**src/rtl/noc_params.sv**
```systemverilog
// Shared NoC types and sizes: flit formats, output-port encoding, VC and
// mesh coordinate widths.
package noc_params;

   localparam int MESH_SIZE_X       = 4;
   localparam int MESH_SIZE_Y       = 4;
   localparam int DEST_ADDR_SIZE_X  = $clog2(MESH_SIZE_X);
   localparam int DEST_ADDR_SIZE_Y  = $clog2(MESH_SIZE_Y);
   localparam int VC_NUM            = 4;
   localparam int VC_SIZE           = $clog2(VC_NUM);
   localparam int FLIT_DATA_SIZE    = 16;
   localparam int HEAD_PAYLOAD_SIZE = FLIT_DATA_SIZE - DEST_ADDR_SIZE_X - DEST_ADDR_SIZE_Y;

   typedef enum logic [1:0] {
      HEAD,
      BODY,
      TAIL,
      HEADTAIL
   } flit_label_t;

   typedef enum logic [2:0] {
      LOCAL,
      NORTH,
      SOUTH,
      WEST,
      EAST
   } port_t;

   // Layout of the data field of a head (or headtail) flit.
   typedef struct packed {
      logic [DEST_ADDR_SIZE_X-1:0]  x_dest;
      logic [DEST_ADDR_SIZE_Y-1:0]  y_dest;
      logic [HEAD_PAYLOAD_SIZE-1:0] head_pl;
   } head_data_t;

   // Flit as stored in an input buffer, before a downstream VC is known.
   typedef struct packed {
      flit_label_t               flit_label;
      logic [FLIT_DATA_SIZE-1:0] data;
   } flit_novc_t;

   // Flit as sent to the crossbar, tagged with the downstream VC.
   typedef struct packed {
      flit_label_t               flit_label;
      logic [VC_SIZE-1:0]        vc_id;
      logic [FLIT_DATA_SIZE-1:0] data;
   } flit_t;

   function automatic head_data_t head_fields(input logic [FLIT_DATA_SIZE-1:0] data);
      return head_data_t'(data);
   endfunction

endpackage

```
**src/rtl/rc_unit.sv**
```systemverilog
// XY dimension-order route computation; purely combinational.
module rc_unit
   import noc_params::*;
#(
   parameter int unsigned X_CURRENT = 0,
   parameter int unsigned Y_CURRENT = 0
) (
   input  logic [DEST_ADDR_SIZE_X-1:0] x_dest_i,
   input  logic [DEST_ADDR_SIZE_Y-1:0] y_dest_i,
   output port_t                       out_port_o
);

   localparam logic [DEST_ADDR_SIZE_X-1:0] X_CUR = DEST_ADDR_SIZE_X'(X_CURRENT);
   localparam logic [DEST_ADDR_SIZE_Y-1:0] Y_CUR = DEST_ADDR_SIZE_Y'(Y_CURRENT);

   // Resolve X first, then Y; only a fully matching destination ejects locally.
   always_comb begin
      out_port_o = LOCAL;
      if (x_dest_i > X_CUR)       out_port_o = EAST;
      else if (x_dest_i < X_CUR)  out_port_o = WEST;
      else if (y_dest_i > Y_CUR)  out_port_o = SOUTH;
      else if (y_dest_i < Y_CUR)  out_port_o = NORTH;
   end

endmodule

```
**src/rtl/input_vc_ctrl.sv**
```systemverilog
// Per-VC input controller: routes the head flit, requests a downstream VC,
// then pops and forwards the packet's flits on switch-allocation grants.
module input_vc_ctrl
   import noc_params::*;
#(
   parameter int unsigned X_CURRENT = 0,
   parameter int unsigned Y_CURRENT = 0
) (
   input  logic               clk,
   input  logic               rst,
   input  flit_novc_t         flit_i,
   input  logic               is_empty_i,
   output logic               read_o,
   output logic               va_request_o,
   output port_t              out_port_o,
   input  logic               vc_valid_i,
   input  logic [VC_SIZE-1:0] vc_new_i,
   output logic               sa_request_o,
   input  logic               sa_grant_i,
   output flit_t              flit_o,
   output logic               flit_valid_o,
   output logic               error_o
);

   typedef enum logic [1:0] {
      IDLE,
      VA,
      ACTIVE
   } state_t;

   state_t             state_q,        state_d;
   port_t              out_port_q,     out_port_d;
   logic [VC_SIZE-1:0] vc_q,           vc_d;
   flit_t              flit_q,         flit_d;
   logic               flit_valid_q,   flit_valid_d;
   logic               error_q,        error_d;
   // Set while the packet's own head flit is still waiting to be forwarded,
   // so only a second HEAD inside a packet counts as a violation.
   logic               head_pending_q, head_pending_d;

   port_t              rc_port;
   head_data_t         head_info;

   assign head_info = head_fields(flit_i.data);

   rc_unit #(
      .X_CURRENT (X_CURRENT),
      .Y_CURRENT (Y_CURRENT)
   ) u_rc_unit (
      .x_dest_i   (head_info.x_dest),
      .y_dest_i   (head_info.y_dest),
      .out_port_o (rc_port)
   );

   // Next-state, latched-field updates and combinational strobes.
   always_comb begin
      // NOTE: every output of this block gets a default first, so no path
      // leaves a signal unassigned and no latch is inferred.
      state_d        = state_q;
      out_port_d     = out_port_q;
      vc_d           = vc_q;
      flit_d         = flit_q;
      head_pending_d = head_pending_q;
      flit_valid_d   = 1'b0;
      error_d        = 1'b0;
      read_o         = 1'b0;
      va_request_o   = 1'b0;
      sa_request_o   = 1'b0;

      unique case (state_q)
         IDLE: begin
            if (!is_empty_i) begin
               if (flit_i.flit_label == HEAD || flit_i.flit_label == HEADTAIL) begin
                  // Head stays in the buffer; it is popped once a VC is held.
                  out_port_d = rc_port;
                  state_d    = VA;
               end else begin
                  // Orphan body/tail flit: drop it and flag the violation.
                  read_o  = 1'b1;
                  error_d = 1'b1;
               end
            end
         end

         VA: begin
            va_request_o = 1'b1;
            if (vc_valid_i) begin
               vc_d           = vc_new_i;
               head_pending_d = 1'b1;
               state_d        = ACTIVE;
            end
         end

         ACTIVE: begin
            sa_request_o = !is_empty_i;
            if (sa_grant_i && !is_empty_i) begin
               read_o         = 1'b1;
               flit_d         = '{flit_label: flit_i.flit_label, vc_id: vc_q, data: flit_i.data};
               flit_valid_d   = 1'b1;
               head_pending_d = 1'b0;
               if (flit_i.flit_label == HEAD && !head_pending_q) error_d = 1'b1;
               if (flit_i.flit_label == TAIL || flit_i.flit_label == HEADTAIL) state_d = IDLE;
            end
         end

         default: state_d = IDLE;
      endcase
   end

   // Control state with synchronous reset.
   always_ff @(posedge clk) begin
      // NOTE: registers take non-blocking assignments so every flop samples
      // the pre-edge values regardless of statement order.
      if (rst) begin
         state_q        <= IDLE;
         out_port_q     <= LOCAL;
         vc_q           <= '0;
         flit_valid_q   <= 1'b0;
         error_q        <= 1'b0;
         head_pending_q <= 1'b0;
      end else begin
         state_q        <= state_d;
         out_port_q     <= out_port_d;
         vc_q           <= vc_d;
         flit_valid_q   <= flit_valid_d;
         error_q        <= error_d;
         head_pending_q <= head_pending_d;
      end
   end

   // Outgoing flit register; contents only matter while flit_valid_o is high.
   always_ff @(posedge clk) begin
      // NOTE: this datapath register is deliberately left out of reset; its
      // qualifier is reset, which is enough and keeps the data flops plain.
      flit_q <= flit_d;
   end

   assign out_port_o   = out_port_q;
   assign flit_o       = flit_q;
   assign flit_valid_o = flit_valid_q;
   assign error_o      = error_q;

endmodule

```
**config.mk**
```make
export PLATFORM = ihp-sg13g2
export DESIGN_NAME = input_vc_ctrl
export DESIGN_NICKNAME = d
export VERILOG_FILES = /design/src/rtl/noc_params.sv /design/src/rtl/rc_unit.sv /design/src/rtl/input_vc_ctrl.sv
export SDC_FILE = /design/constraint.sdc
export NUM_CORES = 1
export LEC_CHECK = 0
export ABC_AREA = 1
export BUFFER_PORTS_ARGS = -buffer_cell sg13g2_buf_4
export CAP_MARGIN = 20
export CELL_PAD_IN_SITES_DETAIL_PLACEMENT = 1
export CELL_PAD_IN_SITES_GLOBAL_PLACEMENT = 2
export CORE_ASPECT_RATIO = 0.6
export CORE_MARGIN = 18
export CORE_UTILIZATION = 35
export DETAILED_ROUTE_END_ITERATION = 16
export GPL_TIMING_DRIVEN = 1
export PLACE_DENSITY_LB_ADDON = 0.1
export SYNTH_ARGS = -nofsm -noshare
export SYNTH_HDL_FRONTEND = slang
export SYNTH_SLANG_ARGS = --single-unit
```
**constraint.sdc**
```tcl
create_clock -name clk -period 2.4 [get_ports clk]
set_input_delay 0.12 -clock clk [delete_from_list [all_inputs] [get_ports clk]]
set_output_delay 0.12 -clock clk [all_outputs]
set_load 0.05 [all_outputs]
```
**ihp-sg13g2_excerpts/config.mk**
```make
# Some lines of ihp-sg13g2/config.mk
# The design's config.mk overrides what is set with ?=.
export DONT_USE_CELLS += \
sg13g2_lgcp_1 \
sg13g2_sighold \
sg13g2_slgcp_1 \
sg13g2_dfrbp_2
export IO_PLACER_V ?= Metal2
export IO_PLACER_H ?= Metal3
export MIN_ROUTING_LAYER    ?= Metal2
export MAX_ROUTING_LAYER    ?= Metal5
```
**ihp-sg13g2_excerpts/tech.lef**
```lef
# Some lines of ihp-sg13g2/lef/sg13g2_tech.lef
LAYER Metal1
  TYPE ROUTING ;
  DIRECTION HORIZONTAL ;
  PITCH 0.42 ;
  WIDTH 0.16 ;
END Metal1
LAYER Metal2
  TYPE ROUTING ;
  DIRECTION VERTICAL ;
  PITCH 0.48 ;
  WIDTH 0.20 ;
END Metal2
LAYER Metal3
  TYPE ROUTING ;
  DIRECTION HORIZONTAL ;
  PITCH 0.42 ;
  WIDTH 0.20 ;
END Metal3
LAYER Metal4
  TYPE ROUTING ;
  DIRECTION VERTICAL ;
  PITCH 0.48 ;
  WIDTH 0.20 ;
END Metal4
LAYER Metal5
  TYPE ROUTING ;
  DIRECTION HORIZONTAL ;
  PITCH 0.42 ;
  WIDTH 0.20 ;
END Metal5
# Some lines of ihp-sg13g2/lef/sg13g2_stdcell.lef
SITE CoreSite
  CLASS CORE ;
  SIZE 0.48 BY 3.78 ;
END CoreSite
```
**ihp-sg13g2_excerpts/setRC.tcl**
```tcl
# Some lines of ihp-sg13g2/setRC.tcl
# Resistance in kohm and capacitance in pF, per um of wire. Final timing uses extracted values instead.
set_layer_rc -layer Metal2 -resistance 2.53519E-03 -capacitance 1.69121E-04
set_layer_rc -layer Metal3 -resistance 1.54329E-03 -capacitance 1.82832E-04
set_layer_rc -layer Metal4 -resistance 6.31424E-04 -capacitance 1.66454E-04
set_layer_rc -layer Metal5 -resistance 6.84051E-04 -capacitance 8.57431E-05
set_wire_rc -signal -resistance 2.07259E-03 -capacitance 1.73072E-04
set_wire_rc -clock -resistance 2.48603E-03 -capacitance 1.44812E-04
```
**ihp-sg13g2_excerpts/cells.lib**
```liberty
/* Parts of the Liberty data used for synthesis and timing (excerpt, values as in the source). It
   holds, for a selection of cell families, the type with the most instances after synthesis of run
   1. It also covers part of the worst setup path after layout of run 1. Some of that path's arcs
   have their delay table, with only the index points near the path's slews and loads. Where several
   tables fit an arc's edges, the slowest sets its delay; tables that set no delay on this path are
   left out. Other cells, attributes and tables are omitted. */
/* ihp-sg13g2/lib/sg13g2_stdcell_typ_1p20V_25C.lib */
library (sg13g2_stdcell_typ_1p20V_25C) {
  delay_model : table_lookup;
  capacitive_load_unit (1,pf);
  leakage_power_unit : "1pW";
  time_unit : "1ns";
  voltage_unit : "1V";
  input_threshold_pct_fall : 50;
  input_threshold_pct_rise : 50;
  nom_temperature : 25;
  nom_voltage : 1.2;
  output_threshold_pct_fall : 50;
  output_threshold_pct_rise : 50;
  slew_lower_threshold_pct_fall : 20;
  slew_lower_threshold_pct_rise : 20;
  slew_upper_threshold_pct_fall : 80;
  slew_upper_threshold_pct_rise : 80;
  operating_conditions (sg13g2_stdcell_typ_1p20V_25C) {
    process : 1;
    temperature : 25;
    voltage : 1.2;
  }
  lu_table_template (TIMING_DELAY_7x7ds1) {
    variable_1 : input_net_transition;
    variable_2 : total_output_net_capacitance;
  }
  cell (sg13g2_a21oi_1) {
    area : 9.072;
    cell_leakage_power : 114.477;
    pin (Y) {
      direction : "output";
      function : "!((A1*A2)+B1)";
    }
    pin (A1) {
      direction : "input";
      capacitance : 0.00301392;
    }
    pin (A2) {
      direction : "input";
      capacitance : 0.00304949;
    }
    pin (B1) {
      direction : "input";
      capacitance : 0.00287829;
    }
  }
  cell (sg13g2_buf_1) {
    area : 7.2576;
    pin (X) {
      direction : "output";
      function : "A";
      timing () {
        related_pin : "A";
        timing_sense : positive_unate;
        timing_type : combinational;
        cell_fall (TIMING_DELAY_7x7ds1) {
          index_1 ("0.0186, 0.0966, 0.174");
          index_2 ("0.001, 0.0234, 0.039, 0.0648, 0.108");
          values ( \
            "0.0526983, 0.107891, 0.142774, 0.200168, 0.296146", \
            "0.0854813, 0.142136, 0.177085, 0.234525, 0.330515", \
            "0.105421, 0.163464, 0.198522, 0.256115, 0.352066" \
          );
        }
      }
    }
    pin (A) {
      direction : "input";
      capacitance : 0.00226339;
    }
  }
  cell (sg13g2_dfrbpq_1) {
    area : 48.9888;
    cell_leakage_power : 510.516;
    pin (Q) {
      direction : "output";
      function : "IQ";
      timing () {
        related_pin : "CLK";
        timing_sense : non_unate;
        timing_type : rising_edge;
        cell_rise (TIMING_DELAY_7x7ds1) {
          index_1 ("0.0186, 0.0966");
          index_2 ("0.001, 0.0234, 0.039");
          values ( \
            "0.156312, 0.221556, 0.264872", \
            "0.193883, 0.259702, 0.303134" \
          );
        }
      }
    }
    pin (CLK) {
      direction : "input";
      capacitance : 0.00276968;
    }
    pin (D) {
      direction : "input";
      capacitance : 0.00141962;
    }
    pin (RESET_B) {
      direction : "input";
      capacitance : 0.00508666;
    }
    ff (IQ,IQN) {
      clear : "RESET_B'";
      clocked_on : "CLK";
      next_state : "D";
    }
  }
  cell (sg13g2_inv_4) {
    area : 10.8864;
    pin (Y) {
      direction : "output";
      function : "!(A)";
      timing () {
        related_pin : "A";
        timing_sense : negative_unate;
        timing_type : combinational;
        cell_fall (TIMING_DELAY_7x7ds1) {
          index_1 ("0.0186, 0.0966");
          index_2 ("0.001, 0.0936");
          values ( \
            "0.0162646, 0.0721143", \
            "0.0319803, 0.117677" \
          );
        }
      }
    }
    pin (A) {
      direction : "input";
      capacitance : 0.0112211;
    }
  }
  cell (sg13g2_mux2_1) {
    area : 18.144;
    cell_leakage_power : 246.339;
    pin (X) {
      direction : "output";
      function : "(!S*A0)+(S*A1)";
      timing () {
        related_pin : "S";
        timing_sense : negative_unate;
        timing_type : combinational;
        when : "(A0 * !A1)";
        cell_rise (TIMING_DELAY_7x7ds1) {
          index_1 ("0.0966, 0.174, 0.3294");
          index_2 ("0.001, 0.0234");
          values ( \
            "0.148863, 0.218209", \
            "0.169573, 0.238893", \
            "0.198968, 0.268352" \
          );
        }
      }
    }
    pin (A0) {
      direction : "input";
      capacitance : 0.00278055;
    }
    pin (A1) {
      direction : "input";
      capacitance : 0.00288461;
    }
    pin (S) {
      direction : "input";
      capacitance : 0.00505031;
    }
  }
  cell (sg13g2_nand2_1) {
    area : 7.2576;
    cell_leakage_power : 81.2456;
    pin (Y) {
      direction : "output";
      function : "!(A*B)";
    }
    pin (A) {
      direction : "input";
      capacitance : 0.00288593;
    }
    pin (B) {
      direction : "input";
      capacitance : 0.00297812;
    }
  }
  cell (sg13g2_nand2_2) {
    area : 10.8864;
    pin (Y) {
      direction : "output";
      function : "!(A*B)";
      timing () {
        related_pin : "A";
        timing_sense : negative_unate;
        timing_type : combinational;
        cell_fall (TIMING_DELAY_7x7ds1) {
          index_1 ("0.0186, 0.0966");
          index_2 ("0.001, 0.0468");
          values ( \
            "0.027759, 0.128487", \
            "0.0486642, 0.169885" \
          );
        }
      }
    }
    pin (A) {
      direction : "input";
      capacitance : 0.00559162;
    }
    pin (B) {
      direction : "input";
      capacitance : 0.00571313;
    }
  }
  cell (sg13g2_nor2_1) {
    area : 7.2576;
    cell_leakage_power : 82.9235;
    pin (Y) {
      direction : "output";
      function : "!(A+B)";
    }
    pin (A) {
      direction : "input";
      capacitance : 0.00304068;
    }
    pin (B) {
      direction : "input";
      capacitance : 0.00291906;
    }
  }
}
```
Yosys cells after proc, flatten, opt, wreduce, memory -nomap -nowiden
Index checks and enable logic that the tools add are counted.
{ "totals": {"reg_bits": 30, "output_inout_bits": 28} }
{ "op_classes": {"n_lt_le_gt_ge": 2, "eq_ne": 9, "muxes": 20, "n_bitwise": 2, "reduce_logical": 15} }
{ "op_table": {"columns": ["cell", "count"], "rows": [
  ["$mux W2", 6],
  ["$ne A2 B2 Y1 const B", 5],
  ["$mux W1", 9],
  ["$eq A2 B2 Y1 const B", 3],
  ["$pmux W1 S2", 3],
  ["$pmux W2 S3", 1],
  ["$reduce_and A3 Y1", 2],
  ["$reduce_and A5 Y1", 1],
  ["$gt A2 B1 Y1 const B", 2],
  ["$logic_not A2 Y1", 2],
  ["$reduce_and A2 Y1", 2],
  ["$mux W3", 1],
  ["$eq A2 B1 Y1 const B", 1],
  ["$logic_and A1 B1 Y1", 2],
  ["$logic_not A1 Y1", 2],
  ["$logic_or A1 B1 Y1", 2],
  ["$not A1 Y1", 2],
  ["$reduce_bool A2 Y1", 1],
  ["$reduce_or A2 Y1", 1]
]} }

Logic depth before layout (Yosys ltp)
Gate-level depths: netlist of run 1.
{ "depth": {"word_depth": 5, "ltp_mapped": 6, "mapped_depth_nobuf": 5} }

Modules after synthesis
A second synthesis of run 1 with hierarchy kept.
{ "unflattened": {"hier_cells": 151, "area_unflattened_um2": 2440.4} }
{ "by_module_without_submodules": {"columns": ["module", "instances", "cells_per_inst", "area_each_um2", "seq_area_each_um2"], "rows": [
  ["input_vc_ctrl", 1, 144, 2371.4, 1469.7],
  ["rc_unit", 1, 7, 68.9, 0.0]
]} }

Least setup slack after synthesis of run 1
Ideal clock, no wire load.
{ "synth_path": {"path_type": "reg-to-reg", "from": "register state_q[0]", "to": "register vc_q[0]", "setup_time_ns": 0.125, "arrival_ns": 1.019, "setup_slack_ns": 1.255, "stages_incl_launch_ff": 6, "synth_period_minus_slack_ns": 1.145, "cell_sequence": "dfrbpq_1 > inv_1 > nor2_1 > nand2_1 > o21ai_1 > a21oi_1"} }
{ "synth_via": {"elab_chain_len": 2} }
{ "synth_rtl": {"columns": ["item", "line_no", "text"], "rows": [
  ["from (decl)", "input_vc_ctrl.sv:31", "state_t state_q, state_d;"],
  ["from (signal assigned)", "input_vc_ctrl.sv:122", "state_q <= state_d;"],
  ["$eq A2 B1 Y1", "input_vc_ctrl.sv:70", "unique case (state_q)"],
  ["$reduce_and A2 Y1 (no source line)", null, null],
  ["to (signal assigned)", "input_vc_ctrl.sv:124", "vc_q <= vc_d;"],
  ["to (decl)", "input_vc_ctrl.sv:33", "logic [VC_SIZE-1:0] vc_q, vc_d;"]
]} }
Every way passes these cells.
A chain may end at the register's enable or synchronous reset.

Worst setup path in the final report of run 1
{ "layout_path": {"from": "register state_q[1]", "to": "register flit_q, in the netlist flit_o[12]"} }
{ "layout_via": {"elab_chain_len": 2} }
{ "layout_rtl": {"columns": ["item", "line_no", "text"], "rows": [
  ["$eq A2 B2 Y1", "input_vc_ctrl.sv:70", null],
  ["$reduce_and A2 Y1 (no source line)", null, null],
  ["to (signal assigned)", "input_vc_ctrl.sv:135", "flit_q <= flit_d;"],
  ["to (decl)", "input_vc_ctrl.sv:34", "flit_t flit_q, flit_d;"]
]} }
Every way passes these cells.

Cells and area after synthesis of run 1, for the excerpt's cell types
{ "synth_cell_usage": {"columns": ["lib_cell", "count", "total_area_um2"], "rows": [
  ["dfrbpq_1", 29, 1420.7],
  ["mux2_1", 13, 235.9],
  ["nand2_1", 13, 94.3],
  ["a21oi_1", 6, 54.4],
  ["nor2_1", 6, 43.5],
  ["inv_4", 1, 10.9],
  ["nand2_2", 1, 10.9],
  ["buf_1", 1, 7.3],
  ["types not in the excerpt (14)", 32, 366.5],
  ["all cells", 102, 2244.4]
]} }

Worst setup path after layout of run 1, arc by arc
With extracted wires. A load is pins plus wire; the timer also models wire resistance, so a delay can differ from the table's value at that load.
{ "layout_launch": {"path_type": "reg-to-reg", "launch_clk_at_ns": 0.2171} }
{ "layout_path_arcs": {"columns": ["lib_cell", "arc", "edges", "wire_delay_in_ns", "input_transition_ns", "output_load_pF", "cell_delay_ns", "out_arrival_ns"], "rows": [
  ["dfrbpq_1", "CLK to Q", "rise to rise", 0.0000, 0.0353, 0.0212, 0.2232, 0.4403],
  ["inv_4", "A to Y", "rise to fall", 0.0002, 0.0932, 0.0142, 0.0433, 0.4838],
  ["nor2_2", "B to Y", "fall to rise", 0.0001, 0.0286, 0.0147, 0.0763, 0.5602],
  ["nand2_2", "A to Y", "rise to fall", 0.0001, 0.0785, 0.0316, 0.1211, 0.6814],
  ["buf_1", "A to X", "fall to fall", 0.0002, 0.1106, 0.0417, 0.1864, 0.8680],
  ["buf_1", "A to X", "fall to fall", 0.0007, 0.1344, 0.0327, 0.1732, 1.0419],
  ["mux2_1", "S to X", "fall to rise", 0.0005, 0.1076, 0.0027, 0.1571, 1.1995]
]} }
{ "layout_path_end": {"arrival_ns": 1.1995, "required_ns": 2.5016, "setup_slack_ns": 1.3020} }

==> metrics.txt, run 1 <==
Tapcell Cnt=0; R2R cell count=6; CTS tree=built; family with the most delay on the worst path=buffers and inverters; max cap viols=0; CTS H-tree depth=3; drt total wl=roughly 4400 um; max-fanout violation count=0; initial antenna violation count=0; # fillers=399; slowest cell delay on critical path=~220 ps; sequential area share after synthesis=0.633; Mean Syn Cell Area=22.0 um^2; worst r2r src=state_q[1]; top cells by area, synth=dfrbpq_1, mux2_1, mux2_2; GR Overflow Total=0; layout cell share with drive strength beyond 1=0.358; final setup violation count=0; peak supply drop=around 3.4 mV; full die area=between 10000 and 15000 um^2; post-route ant nets=0; fmax=around 910 MHz; Area after DPL=3160 um^2; hpwl dp=around 3700 um; Tcrit/Tclk final=0.457; reg2reg setup slack=~1300 ps; Pre-antenna DRT Iters=4; Starting Density=0.361; Worst EP required=~2500 ps; drt initial violations=31; I/O pin cnt=53; Worst Hold Depth=2; Die Ht=a little under 100 um; via count=about 910; Gate power share=0.241; port bufs=51; die width=between 100 and 150 um; Worst path slowest cell=dfrbpq_1; Crit path buffers/inverters=3; first-pass GRT wire length=~6800 um; Crit path depth=6; row cnt=16; Net Sw Power=339 uW; ANT cells=0; Worst path most repeated cell=buf_1; Post-Place Setup Slack=approximately 1300 ps; Power per Cell Area=421 nW/um^2; Metal2 Routed Length=about 2200 um; Arr. time, crit path=1200 ps; Hold Crit Endpoint=head_pending_q; capturing point of the worst reg2reg path=flit_o[12]; Ys Warns=1; LEAKAGE=around 0.19 uW; Flop pwr share=0.574; root buffer cell=buf_4; Hold Startpoint=rst; P&R area growth vs syn=47.1%; CTS Buffer Depth=2; Synth area leader=dfrbpq_1; critical path endpoint category=register; Cell Count, Final, Fillers Out=a little under 200; RSZ-0062 raised after global routing=false; worst rel slew slack=0.908; vias in the first global route=around 1.0k; Max Clock Skew=~1.7 ps; mapped cell area=2240 um^2; Placer Congestion=approximately 0.49; TNS Setup=0 ps; Internal=1050 uW; clock slew at reported path FFs=about 40 ps; Startpoint Class=register; Clock Latency Late Sink=about 220 ps; WL Metal4=around 63 um; Total Routing Usage GR=0.0485; largest net degree at the start of global routing=9; post-synthesis cell count=just over 100; CP cell instances=inv_4 > nor2_2 > nand2_2 > buf_1 > buf_1 > mux2_1; CTS Sinks=29; placed cells=approximately 180; final hold viol count=0; Synth top area share=0.633; Total Nets Final=217; Slew @ Worst Pin=between 200 and 250 ps; core area=6210 um^2; top routing layer in use=Metal4; clock share of power=0.185; synthesized flop and latch total=29; worst hold path type=in -> reg; Post-CTS Setup Inserts=0; Metal3 wire len=2100 um; Resize count post-CTS=0; drt wl/cell=around 23 um; switching share of power=0.243; Slew Viols, Final=0; CTS Hold Bufs=0; status=complete, no violations; cts bufs inserted=9; fin worst setup slack=between 1000 and 1500 ps; final instance area=between 3000 and 4000 um^2; worst hold-check slack=roughly 53 ps; library cells used by synthesis=22; critical path class=reg -> reg; top fanout value on the critical path=8; Via density=about 4.7; Tmin final=1100 ps; drc violations=0
[layout by cell type (no fill, tap or decap), drive strengths merged]
master / count
buf: 63
dfrbpq: 29
tiehi: 29
mux2: 18
nand2: 14
inv: 10
nor2: 8
a21oi: 6
o21ai: 5
nor3: 3
nand3: 2
xor2: 1
xnor2: 1
nand2b: 1
nand3b: 1
nor2b: 1
tielo: 1
[routing by layer]
| layer | up-vias | GRT usage |
|---|---|---|
| Metal1 | 514 | - |
| Metal5 | - | 0 |
| Metal2 | 386 | 0.121 |
| Metal3 | 11 | 0.0794 |
| Metal4 | 0 | 0 |
[worst register-to-register path, stage delays in order (launching register included)]
cell	delay [ps]
dfrbpq_1	220
inv_4	40
nor2_2	80
nand2_2	120
buf_1	190
buf_1	170
mux2_1	160
[cell usage after synthesis, drive strengths merged]
| master | n |
|---|---|
| a21oi | 6 |
| nand2 | 14 |
| nor2 | 8 |
| xor2 | 1 |
| tiehi | 1 |
| nand3b | 1 |
| inv | 7 |
| mux2 | 18 |
| dfrbpq | 29 |
| xnor2 | 1 |
| o21ai | 5 |
| nand3 | 2 |
| nor3 | 3 |
| nand2b | 1 |
| nor2b | 1 |
| tielo | 1 |
| buf | 3 |
[power by group through the flow]
stage / sequential (uW) / combinational, uW / clock [uW]
5_1_grt: 804 / 352 / 293
4_1_cts: 801 / 340 / 270
3_3_place_gp: 804 / 336 / 0
3_5_place_dp: 807 / 338 / 0
6_report: 798 / 335 / 257
2_1_floorplan: 929 / 71.2 / 0
[how the worst max path moves through the flow]
| stage | start | to | slack [ps] |
|---|---|---|---|
| after floorplan | state_q[0] | vc_q[0] | 1260 |
| after global placement | state_q[1] | flit_o[13] | 1360 |
| after detailed placement | state_q[1] | flit_o[12] | 1300 |
| after CTS | state_q[1] | flit_o[12] | 1280 |
| after global routing | state_q[1] | read_o | 1200 |
| final | state_q[1] | flit_o[12] | 1300 |
[sequential cells by signal, indices dropped and copies added, names as in the netlist]
| register | count |
|---|---|
| out_port_o | 2 |
| state_q | 2 |
| flit_o | 20 |
| vc_q | 2 |
| head_pending_q | 1 |
| flit_valid_o | 1 |
| error_o | 1 |
[metrics by stage]
stage / total power [uW] / utilization
final: 1390 / 0.532
after global routing: 1450 / 0.532
after CTS: 1410 / 0.532
after detailed placement: 1150 / 0.508
after global placement: 1140 / 0.508
after floorplan: 1000 / -
[final cells by class]
cell class                 count  area (um^2)  share of cell area
sequential                    29         1420               0.430
timing repair buffer          54          762               0.231
multi-input combinational     61          711               0.215
tie                           30          218              0.0659
clock buffer                   9          131              0.0396
inverter                       7         43.5              0.0132
clock inverter                 3         16.3             0.00495
[logic make-up after synthesis]
group	Yosys count	synth area share
other	2	0.00647
AND/OR/NAND/NOR	30	0.110
flip-flops	29	0.633
XOR/XNOR	2	0.0129
AO/OA/AOI/OAI	11	0.0445
buffers and inverters	10	0.0437
multiplexers	18	0.150
(Power assumes the default switching activity.)
==> inputs of run 2 (changes only) <==
--- a/config.mk
+++ b/config.mk
@@ -5,14 +5,14 @@
 export SDC_FILE = /design/constraint.sdc
 export NUM_CORES = 1
 export LEC_CHECK = 0
-export ABC_AREA = 1
+export ABC_AREA = 0
 export BUFFER_PORTS_ARGS = -buffer_cell sg13g2_buf_4
 export CAP_MARGIN = 20
 export CELL_PAD_IN_SITES_DETAIL_PLACEMENT = 1
 export CELL_PAD_IN_SITES_GLOBAL_PLACEMENT = 2
 export CORE_ASPECT_RATIO = 0.6
 export CORE_MARGIN = 18
-export CORE_UTILIZATION = 35
+export CORE_UTILIZATION = 34
 export DETAILED_ROUTE_END_ITERATION = 16
 export GPL_TIMING_DRIVEN = 1
 export PLACE_DENSITY_LB_ADDON = 0.1
==> constraint.sdc (replaced) <==
create_clock -name clk -period 1.05 [get_ports clk]
set_input_delay 0.0525 -clock clk [delete_from_list [all_inputs] [get_ports clk]]
set_output_delay 0.0525 -clock clk [all_outputs]
set_load 0.05 [all_outputs]
==> metrics.txt, run 2 <==
status=complete, no violations; Power per Cell Area=928 nW/um^2 (+120%); Pre-antenna DRT Iters=3 (-1); vias in the first global route=1070 (+2.4%); Worst EP required=1150 ps (-1350 ps); R2R cell count=5 (-1); fmax=1030 MHz (+13%); Via density=4.86 (+2.9%); reg2reg setup slack=80 ps (-1220 ps); Synth top area share=0.612 (-0.0213); worst hold path type=in -> reg; CTS Buffer Depth=2 (unchanged); max-fanout violation count=0 (unchanged); mapped cell area=2320 um^2 (+3.5%); most frequent cells in the layout=buf_4, tiehi, dfrbpq_1; post-synthesis cell count=94 (-7.8%); fin worst setup slack=79.0 ps (-1220 ps); final hold viol count=0 (unchanged); Flop pwr share=0.574 (about the same); top fanout value on the critical path=7 (-1); Internal=2400 uW (+130%); sequential area share after synthesis=0.612 (-0.0213); full die area=14300 um^2 (+4.5%); top-count cell post-synth=dfrbpq_1; CTS Sinks=29 (unchanged); core area=6420 um^2 (+3.3%); number of flip-flops in the largest register=20 (unchanged); most common library cells after synthesis=dfrbpq_1, mux2_1, nor2b_1, and2_1, nor2_1; switching share of power=0.242 (-0.00107); via count=928 (+1.9%); RSZ-0062 raised after global routing=false; die width=143 um (+2.4%); critical path endpoint category=register; worst r2r src=state_q[1]; worst hold-check slack=28.0 ps (-25.4 ps); ys flop type=dfrbpq_1; first-pass GRT wire length=7400 um (+8.8%); Slew Viols, Final=0 (unchanged); I/O pin cnt=53 (unchanged); initial antenna violation count=0 (unchanged); drt total wl=5100 um (+16%); ANT cells=0 (unchanged); peak supply drop=9.25 mV (+180%); synthesized flop and latch total=29 (unchanged); Tcrit/Tclk final=0.925 (+0.467); CTS H-tree depth=3 (unchanged); post-route ant nets=0 (unchanged); Startpoint Class=register; layout cell share with drive strength beyond 1=0.372 (+0.0142); Placer Congestion=0.499 (+2.4%); row cnt=16 (unchanged); drt initial violations=46 (+48%); largest net degree at the start of global routing=9 (unchanged); root buffer cell=buf_4; hpwl dp=4160 um (+13%); Die Ht=100 um (+2.0%); Total Nets Final=215 (-0.92%); critical path class=reg -> reg; crit path launch=state_q[1]; cts bufs inserted=9 (unchanged); max cap viols=0 (unchanged); CTS tree=built; final setup violation count=0 (unchanged); commonest non-fill, non-tap cell in the layout=buf_4; Ys Warns=1 (unchanged); P&R area growth vs syn=47.0%; capturing point of the worst reg2reg path=flit_o[17]; Arr. time, crit path=1070 ps (-130 ps); Tmin final=971 ps (-127 ps); drt wl/cell=26.7 um (+17%); Post-Place Setup Slack=42.4 ps (-1250 ps); GR Overflow Total=0 (unchanged); top cells by area, synth=dfrbpq_1, mux2_1, buf_16; Gate power share=0.239 (-0.002); Mean Syn Cell Area=24.7 um^2 (+12%); Net Sw Power=768 uW (+130%); Synth area leader=dfrbpq_1; library cells used by synthesis=23 (+4.5%); Starting Density=0.362 (+0.000718); LEAKAGE=0.197 uW (+4.5%); drc violations=0 (unchanged); Clock Latency Late Sink=210 ps (about the same); clock slew at reported path FFs=40 ps (about the same); worst rel slew slack=0.908 (about the same); port bufs=51 (unchanged); Total Routing Usage GR=0.0513 (+0.00280); Critical Path End=flit_o[17]; TNS Setup=0 ps (unchanged); Tapcell Cnt=0 (unchanged); clock share of power=0.187 (+0.002); Slew @ Worst Pin=230 ps (-1.06 ps); Max Clock Skew=2.91 ps (+1.23 ps)
## run 2: how the worst min path moves through the flow
stage,endpoint,depth (start not counted),slack (ps),startpoint
3_5_place_dp,vc_q[1],2,210,rst
6_report,flit_o[4],2,30,flit_i[4]
3_3_place_gp,vc_q[1],2,210,rst
5_1_grt,flit_o[4],2,5,flit_i[4]
4_1_cts,flit_o[4],2,20,flit_i[4]
2_1_floorplan,flit_o[0],1,180,flit_i[0]
## run 2: kinds of logic after synthesis
| family | Yosys count | share of synthesized area |
|---|---|---|
| compound gates | 5 | 0.0219 |
| xor+xnor | 1 | 0.00625 |
| buf+inv | 8 | 0.0625 |
| flops | 29 | 0.612 |
| mux | 24 | 0.189 |
| other cells | 2 | 0.00625 |
| simple gates | 25 | 0.102 |
## run 2: critical path, stage by stage (launching register included)
cell	delay [ps]
dfrbpq_2	210
and2_1	110
and2_2	120
buf_1	90
buf_2	150
mux2_1	180
## run 2: repair_timing
item,4_1_cts,5_1_grt
setup buffers,2,4
endpoints found under the hold margin,1,0
hold buffers,1,0
endpoints found under the setup margin,1,1
gates resized for setup,5,3
pin swaps,2,0
## run 2: power by group through the flow
| stage | combinational [uW] | sequential, uW | clock [uW] |
|---|---|---|---|
| after floorplan | 162 | 2100 | 0 |
| after global placement | 743 | 1830 | 0 |
| after detailed placement | 751 | 1840 | 0 |
| after CTS | 762 | 1820 | 613 |
| after global routing | 797 | 1840 | 662 |
| final | 757 | 1820 | 591 |
## run 2: layer usage
layer | vias to the layer above | routed length, um | global-route usage
Metal1 | 504 | - | -
Metal2 | 424 | 2820 | 0.129
Metal3 | 0 | 2290 | 0.0825
Metal4 | 0 | 0 | 0
Metal5 | - | 0 | 0
## run 2: final cells by class
| class | instances | area, um^2 |
|---|---|---|
| clock buffer | 9 | 131 |
| clock inverter | 3 | 16.3 |
| fill | 406 | 3000 |
| inverter | 3 | 16.3 |
| multi-input combinational | 55 | 749 |
| sequential | 29 | 1420 |
| tie | 30 | 218 |
| timing repair buffer | 62 | 858 |
## run 2: metrics by stage
| step | area (um^2) | std cells | utilization | power (uW) |
|---|---|---|---|---|
| final | 3410 | 191 | 0.532 | 3170 |
| after global routing | 3410 | 191 | 0.532 | 3290 |
| after CTS | 3370 | 187 | 0.525 | 3200 |
| after detailed placement | 3170 | 172 | 0.494 | 2590 |
| after global placement | 3170 | 172 | 0.494 | 2570 |
| after floorplan | 2530 | 122 | - | 2260 |
==> inputs of run 3 (changes only) <==
--- a/config.mk
+++ b/config.mk
@@ -16,6 +16,7 @@
 export DETAILED_ROUTE_END_ITERATION = 16
 export GPL_TIMING_DRIVEN = 1
 export PLACE_DENSITY_LB_ADDON = 0.1
+export REMOVE_ABC_BUFFERS = 1
 export SYNTH_ARGS = -nofsm -noshare
 export SYNTH_HDL_FRONTEND = slang
 export SYNTH_SLANG_ARGS = --single-unit
==> constraint.sdc (replaced) <==
create_clock -name clk -period 1 [get_ports clk]
set_input_delay 0.05 -clock clk [delete_from_list [all_inputs] [get_ports clk]]
set_output_delay 0.05 -clock clk [all_outputs]
set_load 0.05 [all_outputs]
==> metrics.txt, run 3 (synthesized netlist as in run 2, its figures left out) <==
fin worst setup slack=15.5 ps (-63.5 ps); status=complete, no violations; port bufs=51 (unchanged); layout cell share with drive strength beyond 1=0.384 (+0.0125); via count=870 (-6.3%); max cap viols=0 (unchanged); Pre-antenna DRT Iters=3 (unchanged); core area=6420 um^2 (unchanged); Worst EP required=1100 ps (-50 ps); vias in the first global route=1021 (-4.6%); post-route ant nets=0 (unchanged); drc violations=0 (unchanged); Tcrit/Tclk final=0.985 (+0.0598); worst rel slew slack=0.918 (+0.0101); CTS tree=built; CTS Buffer Depth=2 (unchanged); critical path class=reg -> reg; most frequent cells in the layout=buf_4, tiehi, dfrbpq_1; Placer Congestion=0.505 (+1.2%); number of flip-flops in the largest register=20 (unchanged); top fanout value on the critical path=8 (+1); Clock Latency Late Sink=220 ps (about the same); Via density=4.58 (-5.8%); drt wl/cell=24.2 um (-9.4%); initial antenna violation count=0 (unchanged); ANT cells=0 (unchanged); Startpoint Class=register; Total Nets Final=214 (-0.47%); fmax=1020 MHz (-1.4%); Post-Place Setup Slack=60.1 ps (+17.7 ps); final setup violation count=0 (unchanged); CTS Sinks=29 (unchanged); P&R area growth vs syn=47.6%; first-pass GRT wire length=6940 um (-6.2%); CTS H-tree depth=3 (unchanged); Tmin final=985 ps (+13.5 ps); root buffer cell=buf_4; RSZ-0062 raised after global routing=true; Die Ht=100 um (unchanged); die width=143 um (unchanged); GR Overflow Total=0 (unchanged); Post-Route Utilization=0.534 (+0.00226); largest net degree at the start of global routing=9 (unchanged); clock slew at reported path FFs=40 ps (about the same); I/O pin cnt=53 (unchanged); cts bufs inserted=9 (unchanged); hpwl dp=3790 um (-9.0%); LEAKAGE=0.197 uW (-0.24%); max-fanout violation count=0 (unchanged); drt total wl=4600 um (-9.9%); Slew @ Worst Pin=205 ps (-25.2 ps); full die area=14300 um^2 (unchanged); Arr. time, crit path=1080 ps (about the same); row cnt=16 (unchanged); Max Clock Skew=4.11 ps (+1.20 ps); Slew Viols, Final=0 (unchanged); peak supply drop=5.78 mV (-38%); critical path endpoint category=register; commonest non-fill, non-tap cell in the layout=buf_4; drt initial violations=16 (-65%); Total Routing Usage GR=0.0491 (-0.00226); Tapcell Cnt=0 (unchanged); Power per Cell Area=965 nW/um^2 (+4.0%); Starting Density=0.362 (unchanged); worst hold path type=in -> reg; final hold viol count=0 (unchanged)
[run 3: report_power, final]
group / internal [uW] / switching, uW
Clock: 337 / 274
Combinational: 350 / 443
Sequential: 1830 / 69.2
Total: 2520 / 786
[run 3: path summary, 6_finish.rpt]
check | startpoint | end | slack, ps | cells after the start
max | state_q[1] | flit_o[9] | 20 | 5
max reg2reg | state_q[1] | flit_o[9] | 20 | 5
min | flit_i[4] | flit_o[4] | 20 | 2
min reg2reg | vc_q[1] | flit_o[17] | 320 | 1
[run 3: through the flow]
step | setup TNS (ps) | cells | power, uW | hold WS [ps] | instance area [um^2]
2_1_floorplan | -1420 | 117 | 2370 | 103 | 2400
3_3_place_gp | 0 | 175 | 2700 | 245 | 3190
3_5_place_dp | 0 | 175 | 2710 | 246 | 3190
4_1_cts | 0 | 188 | 3330 | 13.3 | 3360
5_1_grt | -446 | 190 | 3450 | 2.55 | 3430
6_report | 0 | 190 | 3310 | 23.8 | 3430
[run 3: layout make-up]
type	instances	area, um^2
flip-flops and latches	29	1420
clock inverters	3	16.3
fillers	411	2990
clock buffers	9	131
repair buffers	61	871
inverters	3	16.3
multi-input cells	55	753
tie cells	30	218
[run 3: routing by layer]
layer	routed length, um	global-route usage	up-vias
Metal5	0	0	-
Metal4	3	0	0
Metal3	1980	0.0793	2
Metal2	2620	0.123	363
Metal1	-	-	505
[run 3: timing repair]
item	in CTS	in global routing
gates resized for setup	5	6
hold buffers	0	0
endpoints found under the setup margin	1	17
pin swaps	1	1
setup buffers	1	2
gates cloned	0	0
[run 3: critical path, cell delays in order, from the launching register on]
cell	delay (ps)
dfrbpq_1	190
and2_2	110
and2_2	120
buf_1	130
buf_4	160
mux2_1	170
